[src/rtl/conv2d_engine.sv]
// conv2d_engine: on-chip image/filter buffers feeding one signed MAC per cycle,
// streaming 2D convolution results filter-major over a valid/ready port.
module conv2d_engine #(
    parameter int DATA_W      = 8,
    parameter int IMG_W       = 8,
    parameter int IMG_H       = 8,
    parameter int K           = 2,
    parameter int NUM_FILTERS = 4,
    parameter int STRIDE      = 1,
    parameter int RELU        = 0,
    parameter int ACC_W       = 2*DATA_W+$clog2(K*K)+1,
    parameter int ADDR_W      = $clog2((IMG_W*IMG_H > NUM_FILTERS*K*K) ?
                                       IMG_W*IMG_H : NUM_FILTERS*K*K),
    localparam int FW = (NUM_FILTERS > 1) ? $clog2(NUM_FILTERS) : 1,
    localparam int RW = (IMG_H > 1) ? $clog2(IMG_H) : 1,
    localparam int CW = (IMG_W > 1) ? $clog2(IMG_W) : 1
) (
    input  logic                    clk,
    input  logic                    rst_n,
    input  logic                    ld_en,
    input  logic                    ld_sel,
    input  logic [ADDR_W-1:0]       ld_addr,
    input  logic [DATA_W-1:0]       ld_data,
    input  logic                    start,
    output logic                    busy,
    output logic                    res_valid,
    input  logic                    res_ready,
    output logic [ACC_W-1:0]        res_data,
    output logic [FW-1:0]           res_filter,
    output logic [RW-1:0]           res_row,
    output logic [CW-1:0]           res_col,
    output logic                    done
);

    localparam int OUT_W = (IMG_W-K)/STRIDE+1;
    localparam int OUT_H = (IMG_H-K)/STRIDE+1;
    localparam int IMG_N = IMG_W*IMG_H;
    localparam int FLT_N = NUM_FILTERS*K*K;
    localparam int IA_W  = (IMG_N > 1) ? $clog2(IMG_N) : 1;
    localparam int FA_W  = (FLT_N > 1) ? $clog2(FLT_N) : 1;
    localparam int TW    = (K > 1) ? $clog2(K) : 1;
    localparam int PW    = 2*DATA_W;

    localparam logic [TW-1:0] T_LAST = TW'(K-1);
    localparam logic [CW-1:0] C_LAST = CW'(OUT_W-1);
    localparam logic [RW-1:0] R_LAST = RW'(OUT_H-1);
    localparam logic [FW-1:0] F_LAST = FW'(NUM_FILTERS-1);

    typedef enum logic [1:0] {S_IDLE, S_MAC, S_EMIT, S_DONE} state_t;
    state_t state, state_nx;

    logic signed [DATA_W-1:0] img_mem [IMG_N];
    logic signed [DATA_W-1:0] flt_mem [FLT_N];

    logic [TW-1:0]           ti, tj;
    logic [CW-1:0]           col;
    logic [RW-1:0]           row;
    logic [FW-1:0]           fil;
    logic signed [ACC_W-1:0] acc;
    logic [IA_W-1:0]         img_ra;
    logic [FA_W-1:0]         flt_ra;
    logic signed [PW-1:0]    pix, wgt, prod;
    logic                    last_tap, last_res;

    // Memories are intentionally not reset; writes only land while idle.
    always_ff @(posedge clk) begin
        if (ld_en && state == S_IDLE) begin
            if (!ld_sel && int'(ld_addr) < IMG_N)
                img_mem[ld_addr[IA_W-1:0]] <= $signed(ld_data);
            if (ld_sel && int'(ld_addr) < FLT_N)
                flt_mem[ld_addr[FA_W-1:0]] <= $signed(ld_data);
        end
    end

    assign img_ra = IA_W'((int'(row)*STRIDE + int'(ti))*IMG_W
                          + int'(col)*STRIDE + int'(tj));
    assign flt_ra = FA_W'((int'(fil)*K + int'(ti))*K + int'(tj));

    assign pix  = PW'(img_mem[img_ra]);
    assign wgt  = PW'(flt_mem[flt_ra]);
    assign prod = pix * wgt;

    assign last_tap = (ti == T_LAST) && (tj == T_LAST);
    assign last_res = (col == C_LAST) && (row == R_LAST) && (fil == F_LAST);

    always_ff @(posedge clk or negedge rst_n) begin
        if (!rst_n) state <= S_IDLE;
        else        state <= state_nx;
    end

    always_comb begin
        state_nx  = state;
        busy      = 1'b0;
        res_valid = 1'b0;
        done      = 1'b0;
        unique case (state)
            S_IDLE: if (start) state_nx = S_MAC;
            S_MAC: begin
                busy = 1'b1;
                if (last_tap) state_nx = S_EMIT;
            end
            S_EMIT: begin
                busy      = 1'b1;
                res_valid = 1'b1;
                if (res_ready) state_nx = last_res ? S_DONE : S_MAC;
            end
            S_DONE: begin
                done     = 1'b1;
                state_nx = S_IDLE;
            end
            default: state_nx = S_IDLE;
        endcase
    end

    always_ff @(posedge clk or negedge rst_n) begin
        if (!rst_n) begin
            ti  <= '0;
            tj  <= '0;
            col <= '0;
            row <= '0;
            fil <= '0;
            acc <= '0;
        end else begin
            unique case (state)
                S_IDLE: if (start) begin
                    ti  <= '0;
                    tj  <= '0;
                    col <= '0;
                    row <= '0;
                    fil <= '0;
                    acc <= '0;
                end
                S_MAC: begin
                    acc <= acc + ACC_W'(prod);
                    if (tj == T_LAST) begin
                        tj <= '0;
                        ti <= (ti == T_LAST) ? '0 : ti + 1'b1;
                    end else begin
                        tj <= tj + 1'b1;
                    end
                end
                S_EMIT: if (res_ready) begin
                    acc <= '0;
                    // col fastest, then row, then filter; all wrap to 0 at the end
                    if (col == C_LAST) begin
                        col <= '0;
                        if (row == R_LAST) begin
                            row <= '0;
                            fil <= (fil == F_LAST) ? '0 : fil + 1'b1;
                        end else begin
                            row <= row + 1'b1;
                        end
                    end else begin
                        col <= col + 1'b1;
                    end
                end
                default: ;
            endcase
        end
    end

    assign res_data   = !res_valid ? '0 :
                        (RELU != 0 && acc[ACC_W-1]) ? '0 : acc;
    assign res_filter = fil;
    assign res_row    = row;
    assign res_col    = col;

endmodule

[config.mk]
export PLATFORM = asap7
export DESIGN_NAME = conv2d_engine
export DESIGN_NICKNAME = d
export VERILOG_FILES = /design/src/rtl/conv2d_engine.sv
export SDC_FILE = /design/constraint.sdc
export NUM_CORES = 1
export LEC_CHECK = 0
export ABC_AREA = 1
export BUFFER_PORTS_ARGS = -buffer_cell BUFx2_ASAP7_75t_R
export CORE_UTILIZATION = 25
export CORNER = TC
export CTS_BUF_LIST = BUFx4_ASAP7_75t_R
export DETAILED_ROUTE_END_ITERATION = 10
export RECOVER_POWER = 100
export SLEW_MARGIN = 10
export SYNTH_ARGS = -nofsm -noshare
export SYNTH_HDL_FRONTEND = slang
export SYNTH_SLANG_ARGS = --single-unit
[constraint.sdc]
# times in ps, capacitances in fF
create_clock -name clk -period 2980 [get_ports clk]
set_input_delay 298 -clock clk [delete_from_list [all_inputs] [get_ports clk]]
set_output_delay 298 -clock clk [all_outputs]
set_load 5 [all_outputs]
==> impl_metrics.json, run 1 <==
{
  "status": "finished with violations",
  "violations": "slew limit",
  "wl_m2_um": 5400,
  "areaGrowthSynthToFinish_pct": 2.97,
  "critPathMostFrequentCell": "FAx1",
  "ys_types": 41,
  "rows": 169,
  "tightestPinTransition_ps": 324,
  "clk_pin_slew_worst_paths_ps": 19,
  "cpPeakStageDelay_ps": 172,
  "cts_sinks": 671,
  "hold_class": "flop to flop",
  "period_minus_slack_ps": 1688,
  "arrival_ps": 1787,
  "setup_tns_ps": 0,
  "finalMaxSlewViolations": 48,
  "grt_pass1_wl_um": 18200,
  "drc_errors": 0,
  "via_count": 35700,
  "hold_viol": 0,
  "async_flop_share_pct": 4.62,
  "drt_iter0_drc": 752,
  "drtPass1Iterations": 5,
  "clk_latency_ps": 127,
  "ys_seq_area_share_pct": 37.7,
  "ys_warn_count": 1,
  "diodes": 0,
  "chipHeight_um": 47.9,
  "slew_headroom_pct": -1.37,
  "gp_congestion": 0.562,
  "fmax_ghz": 0.593,
  "wl_per_cell_um": 2.63,
  "core_area_mm2": 0.00209,
  "place_ws_ps": 1457,
  "cp.required_ps": 3080,
  "syn_avg_cell_area_um2": 0.125,
  "synth_seq_cells": 671,
  "dpl.hpwl_um": 7810,
  "die_area_mm2": 0.00230,
  "final.fill_count": 9034,
  "cts_setup_buffers": 0,
  "synth_ff_type": "DFFHQNx1",
  "ctsHoldBuffers": 0,
  "rsz0062_at_grt": "no",
  "grt_overflow": 0,
  "wl_um": 12200,
  "portBuffers": 49,
  "syn-instance-count": 4217,
  "cts_buffer_depth": 3,
  "setup_violations": 0,
  "num_io_pins": 50,
  "layout-drive-gt1-share_pct": 23.3,
  "dr_wl_m4_um": 1020,
  "critPathSlowestCell": "BUFx2",
  "grt_use_total_pct": 6.23,
  "numCtsBuffers": 115,
  "ctsResizeCount": 0,
  "htreeDepth": 3,
  "path_class": "flop to flop",
  "drv_cap": 0,
  "fin_skew_ps": 10.8,
  "start_util_pct": 25.2,
  "synth_area_um2": 527,
  "fin_crit_sh_pct": 56.6,
  "cp_max_fo": 57,
  "dieWidth_um": 47.9,
  "fin_ws_ps": 1292,
  "grt_max_degree": 133,
  "holdWs_ps": 64.8,
  "cts_root_buf": "BUFx4",
  "nNetsFinal": 4245,
  "drtAntennaViolNets": 0,
  "viasPerCell": 7.71,
  "grt_pass1_vias": 31000,
  "m3WireLength_um": 5530,
  "worstSetupStartpointType": "flop",
  "cts_tree": "built",
  "worstSetupEndpointType": "flop"
}
[registers in the layout, indices dropped and copies added, names as in the netlist]
register    cells
img_mem       512
state           2
res_col         3
tj              1
flt_mem       128
res_row         3
ti              1
acc            19
res_filter      2
[cell usage in the layout (no fill, tap or decap), drive strengths merged]
cell type  synthesis  final
AO32              76     76
AOI221             2      2
AO221             16     16
DFFHQN           640    640
FA                78     78
AOI21            169    169
INV              332    345
AND2              87     87
AO21             467    467
OR2               10     10
AO31               1      1
NAND3              7      7
XOR2              42     42
OR4                1      1
OR3               24     24
AOI22              9      9
AO22               1      1
DFFASRHQN         31     31
AND3              65     65
OAI21             99     99
TIEHI              1     31
NOR3               3      3
OA211             46     46
NOR2             356    356
BUF              298    250
OAI22              2      2
CKINVDC            0      1
OA21             512    512
NAND2            834    834
XNOR2              6      6
AOI211             2      2
[Yosys cell counts (5+ instances only)]
cell type / number / share of area, %
BUFx2: 237 / 3.3
NAND2x1: 831 / 14
AO32x1: 76 / 1.7
NOR2x1: 351 / 5.8
BUFx4f: 7 / 0.15
NAND3x1: 6 / 0.18
FAx1: 78 / 3.0
XNOR2x2: 6 / 0.18
DFFHQNx1: 640 / 35
AO221x1: 16 / 0.44
AND3x1: 65 / 1.1
XOR2x2: 38 / 1.2
AND2x2: 87 / 1.4
OA21x2: 512 / 9.9
AOI21x1: 169 / 3.7
INVx2: 8 / 0.089
INVx1: 321 / 2.7
AOI22x1: 9 / 0.25
OA211x2: 46 / 1.0
DFFASRHQNx1: 31 / 2.2
BUFx3: 41 / 0.68
BUFx6f: 12 / 0.33
OR2x2: 10 / 0.17
OAI21x1: 99 / 2.2
NOR2x2: 5 / 0.14
AO21x1: 467 / 7.8
OR3x1: 24 / 0.40
[worst paths after layout]
path | startpoint | end | slack, ps | depth (start not counted)
worst max-delay path | tj | acc[18] | 1292 | 33
worst min-delay path | flt_mem[4][2] | flt_mem[4][2] | 65 | 2
max in group asynchronous | rst_n | res_col[0] | 2746 | 1
worst max register to register | tj | acc[18] | 1292 | 33
worst min register to register | flt_mem[4][2] | flt_mem[4][2] | 65 | 2
min in group asynchronous | rst_n | acc[17] | 194 | 1
[cell families (layout without fill, tap and decap cells)]
family	count (synthesis)	after routing	share of synthesized area [%]
AO/OA/AOI/OAI	1402	1402	27.3
XOR/XNOR	48	48	1.47
other	1	31	0.00830
buffers and inverters	630	596	7.29
flip-flops	671	671	37.7
adder cells (fa/ha/maj)	78	78	3.02
AND/OR/NAND/NOR	1387	1387	23.3
[layout make-up]
class	count	area, µm²	share of cell area [%]
tap	423	12.3	2.27
timing repair buffer	81	7.48	1.38
clock buffer	169	17.2	3.18
tie	31	1.36	0.250
sequential	671	198	36.6
clock inverter	14	1.09	0.202
multi-input combinational	2915	290	53.4
inverter	332	14.7	2.71
[metrics by stage]
step,cells,instance area (µm²),utilization (%)
floorplan,4247,528,-
global placement,4449,523,25.0
detailed placement,4449,523,25.0
CTS,4632,542,25.9
global route,4636,543,25.9
finish,4636,543,25.9
[layer usage]
metal	up-vias	GRT usage, %	share of wire (%)
M1	13500	-	-
M6	0	0	0
M7	-	0	0
M2	20200	16.1	44
M3	1803	11.6	45
M5	0	1.12	2.0
M4	206	1.62	8.4
[worst max-delay path: cells and delay by family (launching register included)]
family / cells / cell delay, ps
buffers and inverters: 7 / 546
adder cells (fa/ha/maj): 6 / 402
AO/OA/AOI/OAI: 12 / 282
AND/OR/NAND/NOR: 7 / 173
flip-flops: 1 / 101
XOR/XNOR: 1 / 89
Power of run 1 is not shown: default switching activity piles up to over one toggle a cycle in this logic, so the estimate is an artifact.
==> inputs of run 2 (changes only) <==
==> constraint.sdc (replaced) <==
# times in ps, capacitances in fF
create_clock -name clk -period 1594 [get_ports clk]
set_input_delay 159.4 -clock clk [delete_from_list [all_inputs] [get_ports clk]]
set_output_delay 159.4 -clock clk [all_outputs]
set_load 5 [all_outputs]
==> impl_metrics.json, run 2 (synthesis gave the netlist of run 1 again) <==
{
  "areaGrowthSynthToFinish_pct": 3.27,
  "path_class": "flop to flop",
  "grt_use_total_pct": 6.24,
  "cts_root_buf": "BUFx4",
  "die_area_mm2": 0.00230,
  "grt_busiest_layer": "M2",
  "grtUsagem3_pct": 11.7,
  "via_count": 35700,
  "period_minus_slack_ps": 1455,
  "core_area_mm2": 0.00209,
  "nNetsFinal": 4252,
  "grt_pass1_vias": 30900,
  "numCtsBuffers": 116,
  "gp_congestion": 0.567,
  "cts_tree": "built",
  "slew_headroom_pct": 14.9,
  "tightestPinTransition_ps": 272,
  "final.fill_count": 9098,
  "grt_overflow": 0,
  "diodes": 0,
  "grt_use_m4_pct": 1.70,
  "num_io_pins": 50,
  "grt_pass1_wl_um": 18200,
  "critPathSlowestCell": "INVx3",
  "fin_crit_sh_pct": 91.3,
  "cts_sinks": 671,
  "dieWidth_um": 47.9,
  "final_common_cell": "NAND2x1",
  "fin_skew_ps": 10.2,
  "ctsHoldBuffers": 0,
  "portBuffers": 49,
  "fmax_ghz": 0.687,
  "clk_latency_ps": 128,
  "grt_max_degree": 130,
  "worstSetupEndpointType": "flop",
  "setup_violations": 0,
  "critPathMostFrequentCell": "FAx1",
  "setup_tns_ps": 0,
  "finalMaxSlewViolations": 0,
  "layout-drive-gt1-share_pct": 23.8,
  "drtAntennaViolNets": 0,
  "reg2reg_slack_ps": 139,
  "start_util_pct": 25.2,
  "cts_buffer_depth": 3,
  "wl_um": 12200,
  "htreeDepth": 3,
  "wl_per_cell_um": 2.62,
  "drt_iter0_drc": 634,
  "hold_viol": 0,
  "drtPass1Iterations": 4,
  "arrival_ps": 1563,
  "hold_class": "input port to async pin",
  "globalRoutem2Util_pct": 16.1,
  "cpPeakStageDelay_ps": 129,
  "ctsResizeCount": 0,
  "dpl.hpwl_um": 7890,
  "worstSetupStartpointType": "flop",
  "chipHeight_um": 47.9,
  "layout_common_cells": "832 x NAND2x1, 640 x DFFHQNx1, 512 x OA21x2, 467 x AO21x1, 352 x NOR2x1",
  "cts_setup_buffers": 0,
  "drv_cap": 0,
  "largest_reg_flops": 512,
  "drc_errors": 0,
  "cp.required_ps": 1702,
  "rsz0062_at_grt": "no",
  "viasPerCell": 7.67,
  "rows": 169,
  "place_ws_ps": 217,
  "cp_max_fo": 62,
  "status": "completed",
  "fin_ws_ps": 139,
  "clk_pin_slew_worst_paths_ps": 19
}
==> run 2: worst paths after layout <==
check	startpoint	end	cells after the start
worst max-delay path	tj	acc[18]	34
worst min-delay path	rst_n	acc[16]	1
worst max register to register	tj	acc[18]	34
worst min register to register	flt_mem[2][3]	flt_mem[2][3]	2
max in group asynchronous	rst_n	res_row[0]	1
min in group clk	res_ready	state[1]	3
==> run 2: per-layer routing <==
metal  routed length [µm]  part of all wire (%)
M6                      0                     0
M3                   5540                    45
M7                      0                     0
M5                    227                   1.9
M2                   5350                    44
M4                   1070                   8.8
==> run 2: worst max-delay path, delay by kind of cell (launching register included) <==
| family | cells | cell delay [ps] |
|---|---|---|
| AND/OR/NAND/NOR | 8 | 247 |
| flip-flops | 1 | 59 |
| XOR/XNOR | 1 | 70 |
| buffers and inverters | 8 | 392 |
| AO/OA/AOI/OAI | 11 | 255 |
| adder cells (fa/ha/maj) | 6 | 365 |
==> run 2: area by class of cell <==
class | count | area [µm²] | area share [%]
tie cells | 31 | 1.36 | 0.249
multi-input cells | 2915 | 290 | 53.3
well taps | 423 | 12.3 | 2.27
clock buffers | 164 | 16.7 | 3.08
flip-flops and latches | 671 | 198 | 36.5
clock inverters | 39 | 2.42 | 0.445
repair buffers | 87 | 8.27 | 1.52
inverters | 332 | 14.7 | 2.70
==> run 2: metrics by stage <==
stage | hold WS (ps) | cell area (µm²) | instances | utilization [%]
floorplan | 63.0 | 528 | 4247 | -
global route | 41.7 | 544 | 4662 | 26.0
global placement | 64.3 | 524 | 4457 | 25.1
finish | 51.4 | 544 | 4662 | 26.0
CTS | 38.9 | 543 | 4660 | 26.0
detailed placement | 64.3 | 524 | 4457 | 25.1
Power of run 2 is left out for the same reason.
==> inputs of run 3 (changes only) <==
--- a/config.mk
+++ b/config.mk
@@ -7,7 +7,7 @@
 export LEC_CHECK = 0
 export ABC_AREA = 1
 export BUFFER_PORTS_ARGS = -buffer_cell BUFx2_ASAP7_75t_R
-export CORE_UTILIZATION = 25
+export CORE_UTILIZATION = 40
 export CORNER = TC
 export CTS_BUF_LIST = BUFx4_ASAP7_75t_R
 export DETAILED_ROUTE_END_ITERATION = 10
==> impl_metrics.json, run 3 (synthesis gave the netlist of run 1 again) <==
{
  "tightestPinTransition_ps": 327,
  "die_area_mm2": 0.00147,
  "finalMaxSlewViolations": 39,
  "place_inst": 4373,
  "via_count": 35600,
  "hold_viol": 0,
  "gp_congestion": 0.571,
  "num_io_pins": 50,
  "layout-drive-gt1-share_pct": 23.6,
  "grt_pass1_vias": 31100,
  "portBuffers": 49,
  "ff2ff_path_depth": 28,
  "cts_buffer_depth": 3,
  "critPathSlowestCell": "INVx1",
  "rsz0062_at_grt": "no",
  "diodes": 0,
  "start_util_pct": 40.2,
  "cts_setup_buffers": 0,
  "nNetsFinal": 4255,
  "cp.required_ps": 1693,
  "worstSetupEndpointType": "flop",
  "fmax_ghz": 0.705,
  "rows": 134,
  "drtPass1Iterations": 4,
  "endpoint": "acc[18]",
  "period_minus_slack_ps": 1419,
  "ctsHoldBuffers": 0,
  "dpl.hpwl_um": 7870,
  "layout_common_cells": "831 x NAND2x1, 640 x DFFHQNx1, 512 x OA21x2, 467 x AO21x1, 352 x NOR2x1",
  "critPathMostFrequentCell": "FAx1",
  "viasPerCell": 7.80,
  "arrival_ps": 1519,
  "grt_pass1_wl_um": 18100,
  "htreeDepth": 3,
  "setup_violations": 0,
  "violations": "slew limit",
  "hold_class": "input port to async pin",
  "grt_max_degree": 72,
  "cts_sinks": 671,
  "final.fill_count": 6550,
  "grt_overflow": 0,
  "reg2reg_slack_ps": 175,
  "largest_reg_flops": 512,
  "core_area_mm2": 0.00131,
  "chipHeight_um": 38.3,
  "fin_crit_sh_pct": 89.0,
  "setup_tns_ps": 0,
  "rr_endpoint": "acc[18]",
  "numCtsBuffers": 116,
  "ctsResizeCount": 0,
  "drtAntennaViolNets": 0,
  "slew_headroom_pct": -2.16,
  "drv_cap": 0,
  "cts_tree": "built",
  "cp_max_fo": 38,
  "status": "finished with violations",
  "fin_skew_ps": 10.5,
  "r2r_start": "tj",
  "finalNonFillerCells": 4565,
  "cpPeakStageDelay_ps": 142,
  "drc_errors": 0,
  "grt_use_total_pct": 9.68,
  "areaGrowthSynthToFinish_pct": 2.67,
  "drt_iter0_drc": 650,
  "path_class": "flop to flop",
  "post-route-util_pct": 41.3,
  "clk_pin_slew_worst_paths_ps": 19,
  "dieWidth_um": 38.3,
  "critPathLaunch": "tj",
  "final_common_cell": "NAND2x1",
  "wl_um": 12000,
  "clk_latency_ps": 123,
  "wl_per_cell_um": 2.63,
  "cts_root_buf": "BUFx4",
  "worstSetupStartpointType": "flop"
}
run 3: changes by cell type in the layout (fill, tap and decap cells not counted), moves of 2 or more:
| cell | delta |
|---|---|
| BUFx10 | +3 |
| BUFx24 | -2 |
| BUFx3 | +5 |
| BUFx4 | +10 |
| BUFx6f | -4 |
| INVx2 | -22 |
| INVx4 | -4 |
| INVx5 | +2 |
run 3: layout make-up:
cell class              instances  area [µm²]  area share [%]
well taps                     336        9.80            1.81
inverters                     332        14.7            2.71
clock buffers                 174        17.8            3.28
tie cells                      31        1.36           0.251
clock inverters                16        1.09           0.202
flip-flops and latches        671         198            36.7
multi-input cells            2915         290            53.6
repair buffers                 90        7.93            1.47
run 3: worst min-delay path by stage:
stage / cells after the start / endpoint / startpoint / slack, ps
detailed placement: 2 / flt_mem[2][2] / flt_mem[2][2] / 64
CTS: 1 / acc[17] / rst_n / 45
global route: 1 / acc[16] / rst_n / 42
global placement: 2 / flt_mem[2][3] / flt_mem[2][3] / 64
finish: 1 / acc[15] / rst_n / 55
floorplan: 2 / flt_mem[2][0] / flt_mem[2][0] / 63
run 3: worst max-delay path: cells and delay by family (launching register included):
kind	cells	cell delay [ps]
flip-flops	1	127
AO/OA/AOI/OAI	10	246
AND/OR/NAND/NOR	5	214
adder cells (fa/ha/maj)	6	405
buffers and inverters	7	382
run 3: stage by stage:
step           setup WS [ps]  area, µm²  hold WS [ps]
2_1_floorplan            426        528          63.0
3_3_place_gp             252        522          64.2
3_5_place_dp             240        522          64.1
4_1_cts                  233        541          45.0
5_1_grt                  106        541          42.3
6_report                 175        541          54.7
run 3: metal layers:
metal	vias up	GRT usage (%)	wire length (µm)
M6	0	0	0
M5	0	1.85	293
M1	13500	-	-
M3	1699	18.4	5520
M4	234	2.12	948
M2	20200	25.0	5260
M7	-	0	0
Power of run 3 is left out for the same reason.
